### src/rtl/seg_pkg.sv
// Shared segment constants and the hex-to-segment lookup for the scan driver.
package seg_pkg;

  localparam int unsigned SEG_W = 7;

  // Active-low {a,b,c,d,e,f,g}; every segment off.
  localparam logic [SEG_W-1:0] SEG_BLANK = 7'h7F;

  // Entry n is the pattern for hex digit n (listed F down to 0).
  localparam logic [15:0][SEG_W-1:0] SEG_DIGIT = {
    7'h38, 7'h30, 7'h42, 7'h31, 7'h60, 7'h08, 7'h04, 7'h00,
    7'h0F, 7'h20, 7'h24, 7'h4C, 7'h06, 7'h12, 7'h4F, 7'h01
  };

  function automatic logic [SEG_W-1:0] hex_to_seg(input logic [3:0] nibble);
    return SEG_DIGIT[nibble];
  endfunction

endpackage

### src/rtl/seg_hex_decode.sv
// Combinational nibble-to-cathode decoder (active-low segments).
module seg_hex_decode
  import seg_pkg::*;
(
  input  logic [3:0]       nibble,
  output logic [SEG_W-1:0] segments_c
);

  assign segments_c = hex_to_seg(nibble);

endmodule

### src/rtl/seg_scan_driver.sv
// Multiplexed 7-segment scan driver with anti-ghost blanking, blinking and
// frame-synchronous double-buffered digit updates.
module seg_scan_driver
  import seg_pkg::*;
#(
  parameter int unsigned NUM_DIGITS   = 8,
  parameter int unsigned REFRESH_DIV  = 32768,
  parameter int unsigned BLANK_CYCLES = 64,
  parameter int unsigned BLINK_LOG2   = 25
) (
  input  logic                    clock,
  input  logic                    reset,
  input  logic [4*NUM_DIGITS-1:0] digit_value,
  input  logic [NUM_DIGITS-1:0]   digit_enable,
  input  logic [NUM_DIGITS-1:0]   blink_mask,
  input  logic                    load,
  output logic [NUM_DIGITS-1:0]   anode,
  output logic [SEG_W-1:0]        cathode,
  output logic                    frame_done
);

  localparam int unsigned PW = $clog2(REFRESH_DIV);
  localparam int unsigned IW = (NUM_DIGITS > 1) ? $clog2(NUM_DIGITS) : 1;
  localparam int unsigned VW = 4 * NUM_DIGITS;

  generate
    if (NUM_DIGITS < 1 || NUM_DIGITS > 16) begin : g_bad_digits
      $error("seg_scan_driver: NUM_DIGITS must be 1..16");
    end
    if (REFRESH_DIV < 2) begin : g_bad_div
      $error("seg_scan_driver: REFRESH_DIV must be at least 2");
    end
    if (BLANK_CYCLES >= REFRESH_DIV) begin : g_bad_blank
      $error("seg_scan_driver: BLANK_CYCLES must be less than REFRESH_DIV");
    end
    if (BLINK_LOG2 < 1) begin : g_bad_blink
      $error("seg_scan_driver: BLINK_LOG2 must be at least 1");
    end
  endgenerate

  logic [PW-1:0]         presc;
  logic [IW-1:0]         idx;
  logic [BLINK_LOG2-1:0] blink_cnt;

  logic [VW-1:0]         act_value,  pend_value;
  logic [NUM_DIGITS-1:0] act_enable, pend_enable;
  logic [NUM_DIGITS-1:0] act_blink,  pend_blink;
  logic                  pend_valid;

  logic                  slot_end_c;
  logic                  boundary_c;
  logic                  dark_c;
  logic [3:0]            nibble_c;
  logic [SEG_W-1:0]      segments_c;
  logic [NUM_DIGITS-1:0] anode_c;
  logic [SEG_W-1:0]      cathode_c;

  // Select the active digit and decide whether its slot is lit right now.
  always_comb begin
    slot_end_c = (presc == PW'(REFRESH_DIV - 1));
    boundary_c = slot_end_c && (idx == IW'(NUM_DIGITS - 1));
    nibble_c   = act_value[{idx, 2'b00} +: 4];
    dark_c     = (32'(presc) < BLANK_CYCLES) || !act_enable[idx] ||
                 (act_blink[idx] && blink_cnt[BLINK_LOG2-1]);
    anode_c    = dark_c ? '1 : ~(NUM_DIGITS'(1) << idx);
    cathode_c  = dark_c ? SEG_BLANK : segments_c;
  end

  seg_hex_decode u_hex_decode (
    .nibble     (nibble_c),
    .segments_c (segments_c)
  );

  // Scan counters and registered display outputs.
  always_ff @(posedge clock) begin
    if (reset) begin
      presc      <= '0;
      idx        <= '0;
      blink_cnt  <= '0;
      anode      <= '1;
      cathode    <= SEG_BLANK;
      frame_done <= 1'b0;
    end else begin
      presc      <= slot_end_c ? '0 : presc + PW'(1);
      if (slot_end_c) begin
        idx <= boundary_c ? '0 : idx + IW'(1);
      end
      blink_cnt  <= blink_cnt + BLINK_LOG2'(1);
      anode      <= anode_c;
      cathode    <= cathode_c;
      frame_done <= boundary_c;
    end
  end

  // Loads land in the shadow copy; active only changes on the frame boundary.
  always_ff @(posedge clock) begin
    if (reset) begin
      act_value   <= '0;
      act_enable  <= '0;
      act_blink   <= '0;
      pend_value  <= '0;
      pend_enable <= '0;
      pend_blink  <= '0;
      pend_valid  <= 1'b0;
    end else if (boundary_c) begin
      if (load) begin
        act_value  <= digit_value;
        act_enable <= digit_enable;
        act_blink  <= blink_mask;
      end else if (pend_valid) begin
        act_value  <= pend_value;
        act_enable <= pend_enable;
        act_blink  <= pend_blink;
      end
      pend_valid <= 1'b0;
    end else if (load) begin
      pend_value  <= digit_value;
      pend_enable <= digit_enable;
      pend_blink  <= blink_mask;
      pend_valid  <= 1'b1;
    end
  end

endmodule

### config.mk
export PLATFORM = asap7
export DESIGN_NAME = seg_scan_driver
export DESIGN_NICKNAME = d
export VERILOG_FILES = /design/src/rtl/seg_pkg.sv /design/src/rtl/seg_hex_decode.sv /design/src/rtl/seg_scan_driver.sv
export SDC_FILE = /design/constraint.sdc
export NUM_CORES = 1
export LEC_CHECK = 0
export BUFFER_PORTS_ARGS = -buffer_cell BUFx2_ASAP7_75t_R
export CAP_MARGIN = 30
export CORE_UTILIZATION = 47
export CORNER = WC
export CTS_CLUSTER_DIAMETER = 30
export DETAILED_ROUTE_END_ITERATION = 7
export PLACE_DENSITY = 0.67
export SKIP_CTS_REPAIR_TIMING = 1
export SYNTH_ARGS = -nofsm -noshare
export SYNTH_HDL_FRONTEND = slang
export SYNTH_HIERARCHICAL = 1
export SYNTH_MINIMUM_KEEP_SIZE = 0
export SYNTH_SLANG_ARGS = --single-unit
### constraint.sdc
# times in ps, capacitances in fF
create_clock -name clock -period 1197 [get_ports clock]
set_input_delay 179.55 -clock clock [delete_from_list [all_inputs] [get_ports clock]]
set_output_delay 179.55 -clock clock [all_outputs]
set_load 2 [all_outputs]
==> results.json <==
{
  "final_hold_viol_count": 0,
  "cts_buffer_depth": 2,
  "area_growth_pct": 6.18,
  "relSlewSlack_pct": 15.3,
  "fin_hold_ws_ps": 83.8,
  "antenna_left": 0,
  "grt_pass1_vias": 6506,
  "synth_compound_area_share_pct": 20.4,
  "viasPerCell": 7.17,
  "synth_comb_area_leader": "simple AND/OR/NAND/NOR gates",
  "worstHoldStart": "presc[14]",
  "grt_max_degree": 110,
  "maxCapViolCount": 0,
  "cts_buffers": 17,
  "synth_commonest_cells": "DFFHQNx1, AO21x1, BUFx2, NOR2x1, AND3x1",
  "fp-row-count": 56,
  "finalWirelength_microns": 1890,
  "syn_nets": 935,
  "avgRoutedWirePerCell_microns": 1.92,
  "ys_ff_latch": 156,
  "initialDrtViolationCount": 206,
  "cts-root-buf": "BUFx4",
  "setup_viol_count_final": 0,
  "final_nets": 912,
  "post-route-period-util_pct": 60.8,
  "worstMarginPinSlew_ps": 271,
  "synth_area_leaders": "DFFHQNx1, AO21x1, NOR2x1",
  "cp_max_fo": 25,
  "timing.rr.start": "idx[1]",
  "diodes": 0,
  "start_util_pct": 48.3,
  "dieArea_sq_um": 305,
  "power_density_nw_per_um2": 2260,
  "path_class": "reg -> reg",
  "vias": 7070,
  "ios": 67,
  "setup-tns-final_ps": 0,
  "port_buffers": 66,
  "cts_tree": "built",
  "drc": 0,
  "hp-class": "reg -> reg",
  "startpoint": "idx[1]",
  "syn_inst": 884,
  "synth_fa_ha_area_share_pct": 0.117,
  "grtUsageTotal_pct": 7.75,
  "clock_latency_ps": 126,
  "synth_most_common_cell": "DFFHQNx1",
  "cts_sinks": 156,
  "path_cells": "BUFx2 > INVx1 > NAND2x1 > OA22x2 > OA211x2 > NOR2x1 > INVx5 > AND2x4 > AO32x1 > AO21x2 > OR2x2",
  "synth_top_area_cell": "DFFHQNx1",
  "synth_area_sq_um": 112,
  "start_kind": "flop",
  "grt_pass1_wl_microns": 3130,
  "grt_setup_unrepaired": "no",
  "yosysUniqueCellTypes": 45,
  "endpoint_kind": "flop",
  "seq_area_frac_synth_pct": 40.5,
  "slowest_delay_ps": 130,
  "crit_arrival_ps": 844,
  "drive_gt1_share_pct": 28.0,
  "grt.overflow.total": 0,
  "fmax_ghz": 1.37,
  "clk_pin_slew_worst_paths_ps": 25,
  "synth_top_area_share_pct": 40.5,
  "synthArstFlopShare_pct": 0,
  "chipWidth_microns": 17.5,
  "slowest_stage": "INVx1",
  "postSynthAreaPerCell_sq_um": 0.127,
  "ctsHtreeMaxLevel": 4,
  "min_period_ps": 728,
  "p_leak_nw": 1480,
  "synth_xor_area_share_pct": 1.71,
  "fin_util_pct": 51.3,
  "core_sq_um": 233,
  "die_h_microns": 17.5,
  "hpwl_microns": 1240,
  "synthSimpleGateAreaFrac_pct": 28.2,
  "synth-main-ff-cell": "DFFHQNx1",
  "slew_viol_final": 0,
  "ir_worst_vdd_mv": 0.779,
  "cp.required_ps": 1313,
  "yosysWarningCount": 33,
  "drtPass1Iterations": 4,
  "skew_ps": 9.87,
  "outcome": "finished clean",
  "finalWeightedCongestion": 0.531
}
-- where the power goes --
part	internal [mW]	total, mW	switching [mW]
combinational	0.00897	0.0193	0.00936
sequential	0.125	0.128	0.00265
clock	0.0687	0.123	0.0542
-- cells in the final DEF (no fill, tap or decap), types with 9 or more instances in the layout --
cell type  count
XOR2x2         9
OA211x2       55
OAI21x1       16
AO21x1       118
AND3x1        80
NAND2x1       67
INVx1         26
NOR2x1       108
AND2x2        27
DFFHQNx1     156
OR4x1         15
BUFx2         68
OR2x2         19
OR3x1         20
BUFx10        17
-- path summary, 6_finish.rpt --
| path | endpoint | slack [ps] | depth (start not counted) |
|---|---|---|---|
| max | cathode[6] | 469 | 11 |
| min | presc[14] | 84 | 1 |
| max reg2reg | cathode[6] | 469 | 11 |
| min reg2reg | presc[14] | 84 | 1 |
-- final cells by class --
cell class | count | area (sq um)
multi-input cells | 583 | 56.6
clock buffers | 21 | 4.56
clock inverters | 11 | 2.46
flip-flops and latches | 156 | 45.5
repair buffers | 73 | 5.47
inverters | 30 | 1.49
fillers | 1190 | 113
well taps | 112 | 3.27
-- logic make-up (layout without fill, tap and decap cells) --
logic type / Yosys count / after routing
AOI/OAI and AO/OA: 218 / 218
DFF: 156 / 156
xor gates and xnor gates: 12 / 12
buffers and inverters: 145 / 135
adders and majority gates: 1 / 1
and+or+nand+nor: 352 / 352
-- metal layers --
metal,GRT usage (%),wire (microns),vias up
M7,0,0,-
M4,2.43,112,51
M6,0,0,0
M2,20.2,903,3836
M5,2.05,42,0
M1,-,-,2933
M3,13.5,836,250
-- flip-flops by register name, summed over array words and instances (netlist names) --
register and flops:
blink_cnt 25, presc 15, pend_enable 8, idx 3, pend_blink 8, act_enable 8, act_blink 8, frame_done 1
cathode 7, pend_value 32, anode 8, pend_valid 1, act_value 32
-- critical path: cells and delay by family (launching register included) --
| kind | cells | cell delay [ps] |
|---|---|---|
| and+or+nand+nor | 4 | 209 |
| DFF | 1 | 74 |
| AOI/OAI and AO/OA | 4 | 193 |
| buffers and inverters | 3 | 237 |
-- through the flow --
step | total power [mW] | instances | instance area, sq um | worst slack, ps
after CTS | 0.272 | 986 | 119 | 476
final | 0.270 | 986 | 119 | 469
after global placement | 0.151 | 954 | 112 | 480
after floorplan | 0.150 | 884 | 112 | 638
after detailed placement | 0.151 | 954 | 112 | 479
after global routing | 0.277 | 986 | 119 | 447
(Power assumes the default switching activity.)
